**src/rtl/clmul_seq.sv**
```systemverilog
// Iterative carry-less multiplier for CLMUL / CLMULH / CLMULR.
// Consumes BPC multiplier bits per cycle and returns one 32-bit word over a valid/ready channel.
module clmul_seq #(
    parameter int unsigned BPC = 4
) (
    input  logic        s_clk_i,
    input  logic        s_rst_i,
    input  logic        s_valid_i,
    output logic        s_ready_o,
    input  logic [1:0]  s_mode_i,
    input  logic [31:0] s_op1_i,
    input  logic [31:0] s_op2_i,
    input  logic        s_flush_i,
    output logic        s_valid_o,
    input  logic        s_ready_i,
    output logic [31:0] s_result_o,
    output logic        s_busy_o
);

    localparam int unsigned N  = 32 / BPC;
    localparam int unsigned SW = (N > 1) ? $clog2(N) : 1;

    typedef enum logic [1:0] {StIdle, StCalc, StDone} state_e;

    state_e        state_q;
    logic [63:0]   op1_q;
    logic [31:0]   op2_q;
    logic [1:0]    mode_q;
    logic [SW-1:0] step_q;
    logic [63:0]   acc_q;
    logic [63:0]   acc_d;
    logic [63:0]   pp;
    logic [31:0]   result_q;
    logic [31:0]   result_d;

    // op1 is pre-shifted and op2 consumed from the bottom, so the low BPC bits of op2_q
    // always line up with the current op1_q alignment.
    always_comb begin
        pp = '0;
        for (int k = 0; k < int'(BPC); k++) begin
            if (op2_q[k]) begin
                pp = pp ^ (op1_q << k);
            end
        end
        acc_d = acc_q ^ pp;
        case (mode_q)
            2'b00:   result_d = acc_d[31:0];
            2'b01:   result_d = acc_d[63:32];
            2'b10:   result_d = acc_d[62:31];
            default: result_d = '0;
        endcase
    end

    always_ff @(posedge s_clk_i) begin
        if (s_rst_i) begin
            state_q  <= StIdle;
            op1_q    <= '0;
            op2_q    <= '0;
            mode_q   <= '0;
            step_q   <= '0;
            acc_q    <= '0;
            result_q <= '0;
        end else if (s_flush_i) begin
            state_q <= StIdle;
        end else begin
            case (state_q)
                StIdle: begin
                    if (s_valid_i) begin
                        op1_q   <= {32'b0, s_op1_i};
                        op2_q   <= s_op2_i;
                        mode_q  <= s_mode_i;
                        acc_q   <= '0;
                        step_q  <= '0;
                        state_q <= StCalc;
                    end
                end
                StCalc: begin
                    acc_q  <= acc_d;
                    op1_q  <= op1_q << BPC;
                    op2_q  <= op2_q >> BPC;
                    step_q <= step_q + SW'(1);
                    if (step_q == SW'(N - 1)) begin
                        result_q <= result_d;
                        state_q  <= StDone;
                    end
                end
                StDone: begin
                    if (s_ready_i) begin
                        state_q <= StIdle;
                    end
                end
                default: state_q <= StIdle;
            endcase
        end
    end

    assign s_ready_o  = (state_q == StIdle);
    assign s_valid_o  = (state_q == StDone);
    assign s_busy_o   = (state_q != StIdle);
    assign s_result_o = result_q;

endmodule

```
**config.mk**
```make
export PLATFORM = ihp-sg13g2
export DESIGN_NAME = clmul_seq
export DESIGN_NICKNAME = d
export VERILOG_FILES = /design/src/rtl/clmul_seq.sv
export SDC_FILE = /design/constraint.sdc
export NUM_CORES = 1
export LEC_CHECK = 0
export BUFFER_PORTS_ARGS = -buffer_cell sg13g2_buf_4
export CAP_MARGIN = 15
export CELL_PAD_IN_SITES_DETAIL_PLACEMENT = 2
export CELL_PAD_IN_SITES_GLOBAL_PLACEMENT = 2
export CORE_UTILIZATION = 30
export CTS_CLUSTER_SIZE = 6
export DETAILED_ROUTE_END_ITERATION = 10
export PLACE_DENSITY_LB_ADDON = 0.2
export SYNTH_ARGS = -nofsm -noshare
export SYNTH_HDL_FRONTEND = slang
export SYNTH_SLANG_ARGS = --single-unit
```
**constraint.sdc**
```tcl
create_clock -name s_clk_i -period 2.2 [get_ports s_clk_i]
set_clock_uncertainty 0.2 [all_clocks]
set_input_delay 0.11 -clock s_clk_i [delete_from_list [all_inputs] [get_ports s_clk_i]]
set_output_delay 0.11 -clock s_clk_i [all_outputs]
set_load 0.01 [all_outputs]
```
## Yosys cells after proc, flatten, opt, wreduce, memory -nomap -nowiden

Index checks and enable logic that the tools add are counted.

| storage, ports and cells | value |
|---|---|
| bits in registers | 199 |
| input bits | 71 |
| output and inout bits | 35 |
| word-level logic and storage cells | 47 |

| cells by class | value |
|---|---|
| add/subtract/negate cells | 1 |
| equal/unequal tests | 8 |
| mux-type cells | 17 |
| bitwise gates (word level) | 5 |
| reduce and logical (&&, ||, !) cells | 9 |

Operators by type and width:

| kind | count |
|---|---|
| 2-to-1 mux 64 bit | 6 |
| one-hot mux 64 bit (2 select lines) | 2 |
| XOR 64 bit | 4 |
| one-hot mux 32 bit (3 select lines) | 1 |
| one-hot mux 32 bit (2 select lines) | 1 |
| 2-to-1 mux 32 bit | 1 |
| AND reduction 3 bit | 4 |
| 2-to-1 mux 2 bit | 3 |
| one-hot mux 2 bit (3 select lines) | 1 |
| one-hot mux 3 bit (2 select lines) | 1 |
| equality test 2 x 1 -> 1 bit (second input constant) | 2 |
| equality test 2 bit (second input constant) | 2 |
| zero test 2 bit | 2 |
| inequality test 2 bit (second input constant) | 2 |
| nonzero test 2 bit | 2 |
| adder 3 x 1 -> 3 bit (second input constant) | 1 |
| equality test 3 bit (second input constant) | 1 |
| 2-to-1 mux 3 bit | 1 |
| inequality test 2 x 1 -> 1 bit (second input constant) | 1 |
| OR reduction 2 bit | 1 |
| NOT 1 bit | 1 |

## Depth between registers and ports, before layout

Gate-level depths: netlist of run 1.

| depth | value |
|---|---|
| depth in word-level cells | 9 |
| mapped depth | 9 |
| mapped depth without buffers | 6 |

## Worst setup path after synthesis of run 1

No wires, ideal clock.

| timing | value |
|---|---|
| kind | reg2reg |
| start point | register op2_q[0] |
| end point | register result_q[14] (netlist: s_result_o[14]) |
| library setup time | 0.138 ns |
| data arrival time | 1.010 ns |
| data required time | 1.862 ns |
| path slack | 0.851 ns |
| stages on the path, launching flop included | 10 |
| buffers on the path | 3 |
| period minus slack after synthesis | 1.349 ns |
| path through | dfrbpq_1 -> buf_8 -> buf_16 -> buf_16 -> nand2_2 -> xnor2_1 -> xnor2_1 -> xor2_1 -> a21oi_2 -> a221oi_1 |

| on the way | value |
|---|---|
| longest elaborated chain between the ends | 9 |

Ends and longest elaborated chain:

| element | line | text |
|---|---|---|
| from (decl) | 27 | `logic [31:0] op2_q;` |
| from (signal assigned) | 70 | `op2_q <= s_op2_i;` |
| from (signal assigned) | 80 | `op2_q <= op2_q >> BPC;` |
| 2-to-1 mux 64 bit (*) | 41 | `if (op2_q[k]) begin` |
| XOR 64 bit | 42 | `pp = pp ^ (op1_q << k);` |
| 2-to-1 mux 64 bit (*) | 41 |  |
| XOR 64 bit | 42 |  |
| 2-to-1 mux 64 bit (*) | 41 |  |
| XOR 64 bit | 42 |  |
| 2-to-1 mux 64 bit (*) | 41 |  |
| XOR 64 bit (*) | 45 | `acc_d = acc_q ^ pp;` |
| one-hot mux 32 bit (3 select lines) (*) | 46 | `case (mode_q)` |
| to (signal assigned) | 83 | `result_q <= result_d;` |
| to (decl) | 33 | `logic [31:0] result_q;` |

Mark *: on every way between the ends. The rest lies on a longest branch, timed or not.
A chain may end at the register's enable or synchronous reset.

## Worst setup path after layout of run 1

| timing | value |
|---|---|
| start point | input s_flush_i |
| end point | register op2_q[29] |

| on the way | value |
|---|---|
| longest elaborated chain between the ends | 2 |

Ends and longest elaborated chain:

| element | line | text |
|---|---|---|
| from (decl) | 13 | `input logic s_flush_i,` |
| NOT 1 bit (no source line) | n/a |  |
| AND reduction 3 bit (no source line) | n/a |  |

Every way passes these cells.

==> reports/qor.yml, run 1 <==
run_status:
  status: "complete, but fails checks"
  violations: "max-fanout violations"
yosys:
  synth-seq-cells: 199
  synth.distinct_cells: 30
  synth_area_sq_um: 25000
  synth_seq_area_share_pct: 39.0
  synthFlopType: "dfrbpq_1"
  ys_warn_count: 1
  postSynthCellCount: 1683
  synth_area_per_cell_sq_um: 14.8
global_route:
  grt_max_degree: 17
  gr-max-usage-layer: "Metal2"
  grt_pass1_wl_mm: 99.2
  grt_use_total_pct: 8.22
  grt.overflow.total: 0
  grt_use_metal4_pct: 0
  antenna_found_initial: 0
  grt_pass1_vias: 13540
  use_metal3_pct: 13.4
  use_metal2_pct: 20.0
finish:
  nFillCells: 5560
  final_cells: 2121
  fin_nets: 2187
  seqCellArea_sq_um: 9750
  diodes: 0
  areaGrowthSynthToFinish_pct: 23.7
  drive_gt1_share_pct: 10.4
  mostFrequentLayoutCells: "nor2_1, nand2_1, dfrbpq_1, tiehi, buf_1"
  final_common_cell: "nor2_1"
  final_util_pct: 37.8
  multi_input_area_sq_um: 13000
setup_path:
  arrival_ns: 2.00
  worstSetupStartpointType: "input port"
  crit_path_end_kind: "register"
  cp_num_buf_inv: 6
  worst-path-max-fanout: 8
  worst_ep_required_time_ns: 2.18
  critical_path.cell_chain: "dlygate4sd3_1, buf_4, nor2_2, nand2b_1, buf_2, buf_1, buf_1, nand2_1, a21oi_1, dlygate4sd3_1"
  slowest_delay_ns: 0.40
  cp_top_family: "buffers and inverters"
  setup.worst_path.class: "in2reg"
  crit_slowest_cell: "dlygate4sd3_1"
floorplanning:
  tap_cells: 0
  die-area_sq_um: 105000
  core_sq_um: 81600
  row_count: 75
  fp.dieW_um: 324
  die_h_um: 324
  start_util_pct: 30.6
  pin_count: 106
placed_design:
  portBuffers: 105
  placedCellCount: 1991
  gp_congestion: 0.495
  dpl.hpwl_mm: 49.6
clock_tree:
  cts_root_buf: "buf_16"
  cts.path.max_buffers: 3
  cts_tree: "done"
  clock_sinks: 199
  htree_levels: 5
  post-cts-setup-buffer-count: 0
  clk_pin_slew_ns: 0.02
  cts_buffers: 49
  insertion_delay_ns: 0.30
power_and_ir_drop:
  p_leak_uw: 3.30
  clkPwrFrac_pct: 43.7
  power_frac_seq_pct: 48.3
  cell_internal_pwr_uw: 8630
  p_comb_share_pct: 8.1
  swShare_pct: 18.3
  p_switching_uw: 1930
  powerDensity_nw_per_um2: 342
  totalPowerFinal_uw: 10600
  vdd_drop_max_uv: 12900
sta:
  setup_violations: 0
  rsz0062_at_grt: "false"
  max_slew_margin_pct: 85.7
  tightest_slew_ns: 0.359
  fmax_mhz: 495
  drv_fanout: 1
  fin_hold_ws_ns: 0.103
  period_needed_ns: 2.02
  drv_slew: 0
  timing.final.crit_share_pct: 91.8
  hold_viol_final: 0
  tns_ns: 0
run:
  cap_viol_max_count: 0
route:
  drc_errors: 0
  firstDrtPassIters: 4
  viasPerCell: 5.58
  drt_wl_total_mm: 64.5
  num_vias: 11826
  dr.first_iter.drc_count: 415
  wire_per_inst_um: 30.4
  drtAntennaViolNets: 0
min_path:
  hold_path_class: "reg2reg"
worst paths after layout:
path	end	start	depth (start not counted)	slack [ns]
setup / recovery	op2_q[29]	s_flush_i	10	0.18
hold / removal	op2_q[31]	op2_q[31]	2	0.10
setup reg to reg	op2_q[29]	state_q[0]	8	0.22
hold reg to reg	op2_q[31]	op2_q[31]	2	0.10
power by group through the flow:
stage                     Sequential, uW  Combinational, uW  Clock, uW
after CTS                           5100                859       4700
after detailed placement            5140                772          0
final                               5100                855       4620
after global routing                5110                956       4850
after floorplan                     5060                581          0
after global placement              5140                759          0
area by class of cell:
| class | instances | share of cell area [%] |
|---|---|---|
| multi-input cells | 1259 | 42.0 |
| inverters | 36 | 0.634 |
| clock buffers | 49 | 7.19 |
| tie cells | 199 | 4.67 |
| repair buffers | 372 | 13.9 |
| flip-flops and latches | 199 | 31.5 |
| clock inverters | 7 | 0.123 |
timing repair:
action	4_1_cts	5_1_grt
setup endpoints to repair	0	0
endpoints found under the hold margin	87	0
gates resized for setup	0	0
hold buffers	74	0
worst min-delay path, delay by kind of cell (launching register included):
kind | cells | cell delay, ns
AND/OR/NAND/NOR | 1 | 0.04
flip-flops | 1 | 0.17
AO/OA/AOI/OAI | 1 | 0.05
kinds of logic (layout without fill, tap and decap cells):
logic type | count (synthesis) | after routing | share of synthesized area [%]
compound gates | 178 | 178 | 8.24
simple gates | 772 | 772 | 24.8
other cells | 1 | 199 | 0.0291
mux | 59 | 59 | 4.29
buf+inv | 224 | 464 | 9.02
xor+xnor | 250 | 250 | 14.5
flops | 199 | 199 | 39.0
per-stage QoR:
stage,setup WS (ns),cell area [sq um]
6_report,0.181,30900
2_1_floorplan,0.851,26400
4_1_cts,0.264,30900
5_1_grt,0.0476,30900
3_3_place_gp,0.370,27400
3_5_place_dp,0.363,27400
cells in the mapped netlist (2+ instances only):
cell type    n  area, sq um
a21oi_1     26          236
a21oi_2     15          218
a221oi_1    34          494
a22oi_1     99         1070
and2_1      30          272
and3_1      28          356
buf_1       82          595
buf_16       3          136
buf_2       51          463
buf_4       40          581
buf_8       12          283
dfrbpq_1   199         9750
inv_1       36          196
mux2_1      59         1070
nand2_1    276         2000
nand2_2     16          174
nand2b_1     2         18.1
nand3_1      9         81.6
nand3b_1     4         50.8
nor2_1     278         2020
nor2b_1      8         72.6
nor3_1      85          771
nor4_1      29          316
o21ai_1      4         36.3
or2_1        5         45.4
xnor2_1    126         1830
xor2_1     124         1800
metal layers:
metal,share of wire [%],vias up,routed length (um)
Metal2,54,5450,34900
Metal5,0,-,0
Metal3,45,35,29300
Metal1,-,6341,-
Metal4,0.39,0,252
flip-flops by register name, indices dropped and copies added (netlist names):
name	cells
step_q	3
op2_q	32
acc_q	64
state_q	2
op1_q	64
mode_q	2
s_result_o	32
(Power assumes the default switching activity.)
==> run 2: changes to the inputs <==
--- a/config.mk
+++ b/config.mk
@@ -9,6 +9,7 @@
 export CAP_MARGIN = 15
 export CELL_PAD_IN_SITES_DETAIL_PLACEMENT = 2
 export CELL_PAD_IN_SITES_GLOBAL_PLACEMENT = 2
+export CORE_ASPECT_RATIO = 2
 export CORE_UTILIZATION = 30
 export CTS_CLUSTER_SIZE = 6
 export DETAILED_ROUTE_END_ITERATION = 10
==> run 2 against run 1 <==
  * The run still ends with max-fanout violations unresolved
  * Hold slack better by 0.0020 ns
  * Design area fell by 0.14%
  * Die area increased by 1.2%
  * Sequential share of layout area is essentially flat
  * Sequential power barely moved
  * Non-clock buffer count is 12 lower
  * Wire length is 0.50% higher
  * Cell count shrank 0.57%
  * First-iteration DRC count grew 28%
  * Critical path depth down 2
  * Largest cell class unchanged
==> reports/qor.yml, run 2 (synthesis gave the netlist of run 1 again) <==
global_route:
  antenna_found_initial: 0  # unchanged
  grt_use_total_pct: 8.18  # -0.037 points
  grt_max_degree: 17  # unchanged
  grt_pass1_vias: 13226  # -2.3%
  grt_pass1_wl_mm: 98.5  # -0.79%
  grt.overflow.total: 0  # unchanged
sta:
  hold_viol_final: 0  # unchanged
  fmax_mhz: 529  # +6.8%
  tightest_slew_ns: 0.465  # +0.106 ns
  fin_hold_ws_ns: 0.105  # +0.00200 ns
  drv_slew: 0  # unchanged
  tns_ns: 0  # unchanged
  timing.final.crit_share_pct: 85.9  # -5.9 points
  period_needed_ns: 1.89  # -0.129 ns
  setup_violations: 0  # unchanged
  rsz0062_at_grt: "false"
  max_slew_margin_pct: 81.5  # -4.2 points
  drv_fanout: 1  # unchanged
floorplanning:
  tap_cells: 0  # unchanged
  start_util_pct: 30.3  # -0.25 points
  row_count: 107  # +43%
  die-area_sq_um: 106000  # +1.2%
  core_sq_um: 82300  # +0.82%
  fp.dieW_um: 239  # -26%
  pin_count: 106  # unchanged
  die_h_um: 443  # +37%
route:
  drtAntennaViolNets: 0  # unchanged
  viasPerCell: 5.63  # +0.93%
  drt_wl_total_mm: 64.8  # +0.50%
  drc_errors: 0  # unchanged
  num_vias: 11869  # +0.36%
  dr.first_iter.drc_count: 530  # +28%
  firstDrtPassIters: 4  # unchanged
  wirelength_metal2_mm: 37.9  # +8.6%
  wl_metal4_um: 659  # +160%
  wire_per_inst_um: 30.7  # +1.1%
  dr_wl_metal3_mm: 26.2  # -11%
clock_tree:
  clk_pin_slew_ns: 0.02  # about the same
  cts_buffers: 49  # unchanged
  insertion_delay_ns: 0.31  # about the same
  clock_sinks: 199  # unchanged
  cts_root_buf: "buf_16"
  cts_tree: "done"
  cts_resized: 0  # unchanged
  cts.path.max_buffers: 3  # unchanged
  htree_levels: 5  # unchanged
power_and_ir_drop:
  totalPowerFinal_uw: 10600  # +0.16%
  p_leak_uw: 3.33  # +1.1%
  vdd_drop_max_uv: 17600  # +36%
  powerDensity_nw_per_um2: 343  # +0.30%
setup_path:
  worst-path-max-fanout: 8  # unchanged
  setup.worst_path.class: "in2reg"
  crit_slowest_cell: "nor2b_1"
  arrival_ns: 1.87  # -0.13 ns
  slowest_delay_ns: 0.40  # about the same
  crit_path_end_kind: "register"
  worst_ep_required_time_ns: 2.18  # about the same
  cp_common_cell: "dlygate4sd3_1"
  worstSetupStartpointType: "input port"
  critical_path.cell_chain: "dlygate4sd3_1, buf_4, nor2_2, nor2b_1, buf_1, nor2_1, nor3_1, dlygate4sd3_1"
run:
  cap_viol_max_count: 0  # unchanged
finish:
  areaGrowthSynthToFinish_pct: 23.6
  final_util_pct: 37.5  # -0.36 points
  mostFrequentLayoutCells: "nor2_1, nand2_1, dfrbpq_1, tiehi, buf_1"
  nFillCells: 5646  # +1.5%
  drive_gt1_share_pct: 10.9  # +0.49 points
  fin_nets: 2175  # -0.55%
  reg_top3: "acc_q: 64 flops, op1_q: 64 flops"
  final_common_cell: "nor2_1"
  diodes: 0  # unchanged
placed_design:
  dpl.hpwl_mm: 50.5  # +1.9%
  gp_congestion: 0.500  # +1.2%
  portBuffers: 105  # unchanged
min_path:
  hold_path_class: "reg2reg"
run_status:
  violations: "max-fanout violations"
  status: "complete, but fails checks"
[run 2: changes by cell type in the layout (fill, tap and decap cells not counted), sizes merged]
cell / before / now
buf: 347 / 339
dlygate4sd3: 74 / 70
[run 2: layer usage]
layer | track usage (%) | share of wire (%) | vias to the layer above
Metal1 | - | - | 6322
Metal2 | 21.9 | 59 | 5457
Metal3 | 11.8 | 40 | 90
Metal4 | 0.194 | 1.0 | 0
Metal5 | 0 | 0 | -
[run 2: stage by stage]
step	std cells	worst slack, ns	area, sq um
3_5_place_dp	1983	0.305	27500
6_report	2109	0.310	30900
4_1_cts	2108	0.278	30800
3_3_place_gp	1983	0.314	27500
2_1_floorplan	1881	0.851	26400
5_1_grt	2109	0.112	30900
[run 2: final cells by class]
type                       count  area [sq um]  share of cell area [%]
timing repair buffer         360          4240                    13.8
clock inverter                 7          38.1                   0.123
multi-input combinational   1259         13000                    42.0
clock buffer                  49          2220                    7.20
sequential                   199          9750                    31.6
tie                          199          1440                    4.68
inverter                      36           196                   0.635
[run 2: timing repair]
action,4_1_cts,5_1_grt
hold buffers,69,1
endpoints found under the hold margin,72,1
setup buffers,0,0
[run 2: report_power, final]
| group | switching, uW | internal, uW |
|---|---|---|
| sequential | 81.7 | 5010 |
| combinational | 477 | 377 |
| clock | 1400 | 3240 |
[run 2: worst max-delay path, delay by kind of cell]
family,cells,cell delay (ns)
buffers and inverters,4,1.11
AND/OR/NAND/NOR,4,0.65
[run 2: final timing paths]
kind	slack, ns	to	from	cells after the start
setup / recovery	0.31	op2_q[16]	s_flush_i	8
hold / removal	0.10	s_result_o[24]	s_result_o[24]	2
setup reg to reg	0.33	s_result_o[27]	step_q[0]	6
hold reg to reg	0.10	s_result_o[24]	s_result_o[24]	2
==> run 3: changes to the inputs <==
==> constraint.sdc (replaced) <==
create_clock -name s_clk_i -period 2.35 [get_ports s_clk_i]
set_clock_uncertainty 0.2 [all_clocks]
set_input_delay 0.1175 -clock s_clk_i [delete_from_list [all_inputs] [get_ports s_clk_i]]
set_output_delay 0.1175 -clock s_clk_i [all_outputs]
set_load 0.01 [all_outputs]
==> run 3 against run 2 <==
  * The flow still finishes with violations (max-fanout violations)
  * Non-clock buffer count shrank 2
  * Critical path depth grew 1
  * Power shrank 6.6%
==> reports/qor.yml, run 3 (synthesis gave the netlist of run 1 again) <==
clock_tree:
  cts_buffers: 49  # unchanged
  cts_resized: 0  # unchanged
  cts.path.max_buffers: 3  # unchanged
  clk_pin_slew_ns: 0.02  # about the same
  insertion_delay_ns: 0.30  # about the same
  htree_levels: 5  # unchanged
  cts_root_buf: "buf_16"
  cts_tree: "done"
  clock_sinks: 199  # unchanged
placed_design:
  portBuffers: 105  # unchanged
  gp_congestion: 0.503  # +0.62%
  dpl.hpwl_mm: 50.0  # -1.1%
  placed_area_sq_um: 27300  # -0.65%
sta:
  tightest_slew_ns: 0.527  # +0.0621 ns
  timing.final.crit_share_pct: 90.1
  hold_viol_final: 0  # unchanged
  period_needed_ns: 2.12
  setup_violations: 0  # unchanged
  rsz0062_at_grt: "false"
  tns_ns: 0  # unchanged
  drv_fanout: 1  # unchanged
  drv_slew: 0  # unchanged
  fmax_mhz: 472
  max_slew_margin_pct: 79.0  # -2.5 points
setup_path:
  r2r_cells: 7  # +1
  slowest_delay_ns: 0.39  # about the same
  cp_top_family: "buffers and inverters"
  reg2reg_from: "state_q[1]"
  crit_slowest_cell: "dlygate4sd3_1"
  setup.worst_path.class: "in2reg"
  rrSetupSlack_ns: 0.28  # -0.05 ns
  arrival_ns: 2.09  # +0.22 ns
  crit_path_end_kind: "register"
  critical_path.cell_chain: "dlygate4sd3_1, buf_4, nor2_2, nor2b_1, buf_1, buf_1, nand3_1, a21oi_1, dlygate4sd3_1"
  cp_num_buf_inv: 5  # +1
  worst-path-max-fanout: 8  # unchanged
  worstSetupStartpointType: "input port"
  r2r_end: "op1_q[3]"
  worst_ep_required_time_ns: 2.33  # +0.15 ns
finish:
  drive_gt1_share_pct: 10.1  # -0.84 points
  final_common_cell: "nor2_1"
  mostFrequentLayoutCells: "nor2_1, nand2_1, dfrbpq_1, tiehi, buf_1"
  reg_top3: "acc_q: 64 flops, op1_q: 64 flops"
  diodes: 0  # unchanged
  nFillCells: 5670  # +0.43%
  fin_nets: 2173  # -0.092%
  fin_area_sq_um: 30700  # -0.48%
  areaGrowthSynthToFinish_pct: 23.0
route:
  wire_per_inst_um: 30.3  # -1.2%
  drt_wl_total_mm: 63.9  # -1.3%
  drtAntennaViolNets: 0  # unchanged
  num_vias: 11933  # +0.54%
  firstDrtPassIters: 4  # unchanged
  dr.first_iter.drc_count: 507  # -4.3%
  drc_errors: 0  # unchanged
  viasPerCell: 5.66  # +0.63%
min_path:
  min_path_cells: 4  # +2
  worstHoldStart: "s_valid_i"
  hold_path_class: "in2reg"
  min_delay_worst_endpoint: "mode_q[0]"
global_route:
  grt_max_degree: 17  # unchanged
  grt_use_total_pct: 8.13  # -0.055 points
  antenna_found_initial: 0  # unchanged
  grt_pass1_vias: 13320  # +0.71%
  grt_pass1_wl_mm: 98.3  # -0.12%
  grt.overflow.total: 0  # unchanged
floorplanning:
  fp.dieW_um: 239  # unchanged
  die-area_sq_um: 106000  # unchanged
  die_h_um: 443  # unchanged
  tap_cells: 0  # unchanged
  pin_count: 106  # unchanged
  row_count: 107  # unchanged
  start_util_pct: 30.3  # unchanged
  core_sq_um: 82300  # unchanged
power_and_ir_drop:
  power_frac_seq_pct: 48.3  # +0.2 points
  powerDensity_nw_per_um2: 322  # -6.2%
  swShare_pct: 18.4  # -0.081 points
  p_leak_uw: 3.33  # +0.11%
  cell_internal_pwr_uw: 8070  # -6.5%
  p_switching_uw: 1820  # -7.0%
  p_comb_share_pct: 7.9  # -0.2 points
  clkPwrFrac_pct: 43.9  # about the same
  vdd_drop_max_uv: 5250  # -70%
run_status:
  violations: "max-fanout violations"
  status: "complete, but fails checks"
run:
  cap_viol_max_count: 0  # unchanged
run 3: per-layer routing:
| layer | wire length (um) | track usage (%) | up-vias | share of wire, % |
|---|---|---|---|---|
| Metal5 | 18 | 0 | - | 0.028 |
| Metal2 | 37000 | 21.9 | 5529 | 58 |
| Metal1 | - | - | 6306 | - |
| Metal3 | 26300 | 11.7 | 95 | 41 |
| Metal4 | 653 | 0 | 3 | 1.0 |
run 3: worst register-to-register path: stages, from the launching register on:
cell and delay, ns:
dfrbpq_1 0.20, nor2_2 0.10, nor2b_1 0.33, buf_1 0.28, buf_1 0.22, nand3_1 0.12
a21oi_1 0.10, dlygate4sd3_1 0.39
run 3: through the flow:
step	utilization (%)	instances	setup WS [ns]	hold slack [ns]	power (uW)
3_5_place_dp	33.1	1979	0.446	0.0840	5520
6_report	37.3	2107	0.233	0.0524	9890
2_1_floorplan	-	1881	1.00	0.0314	5280
5_1_grt	37.3	2107	0.0415	0.0409	10200
4_1_cts	37.3	2107	0.264	0.0215	9960
3_3_place_gp	33.1	1979	0.505	0.0823	5500
run 3: how the worst max path moves through the flow:
stage,from,endpoint,slack (ns),cells after the start
floorplan,op2_q[0],s_result_o[14],1.00,9
global placement,mode_q[1],s_result_o[20],0.51,6
detailed placement,op2_q[2],s_result_o[20],0.45,8
CTS,state_q[1],op1_q[2],0.26,7
global route,state_q[1],op1_q[3],0.04,7
finish,s_flush_i,op1_q[3],0.23,9
run 3: area by class of cell:
class | instances | area [sq um] | area share, %
tie | 199 | 1440 | 4.70
clock inverter | 7 | 38.1 | 0.124
sequential | 199 | 9750 | 31.7
inverter | 36 | 196 | 0.638
clock buffer | 49 | 2220 | 7.24
timing repair buffer | 358 | 4100 | 13.3
multi-input combinational | 1259 | 13000 | 42.2
run 3: what timing repair did:
action                    in CTS  in global routing
hold buffers                  72                  0
hold endpoints to repair      76                  0
setup buffers                  0                  0
run 3: power groups by stage:
stage / combinational, uW / sequential (uW) / clock (uW)
3_3_place_gp: 695 / 4810 / 0
2_1_floorplan: 544 / 4740 / 0
4_1_cts: 784 / 4780 / 4400
6_report: 779 / 4770 / 4340
3_5_place_dp: 706 / 4810 / 0
5_1_grt: 872 / 4780 / 4550
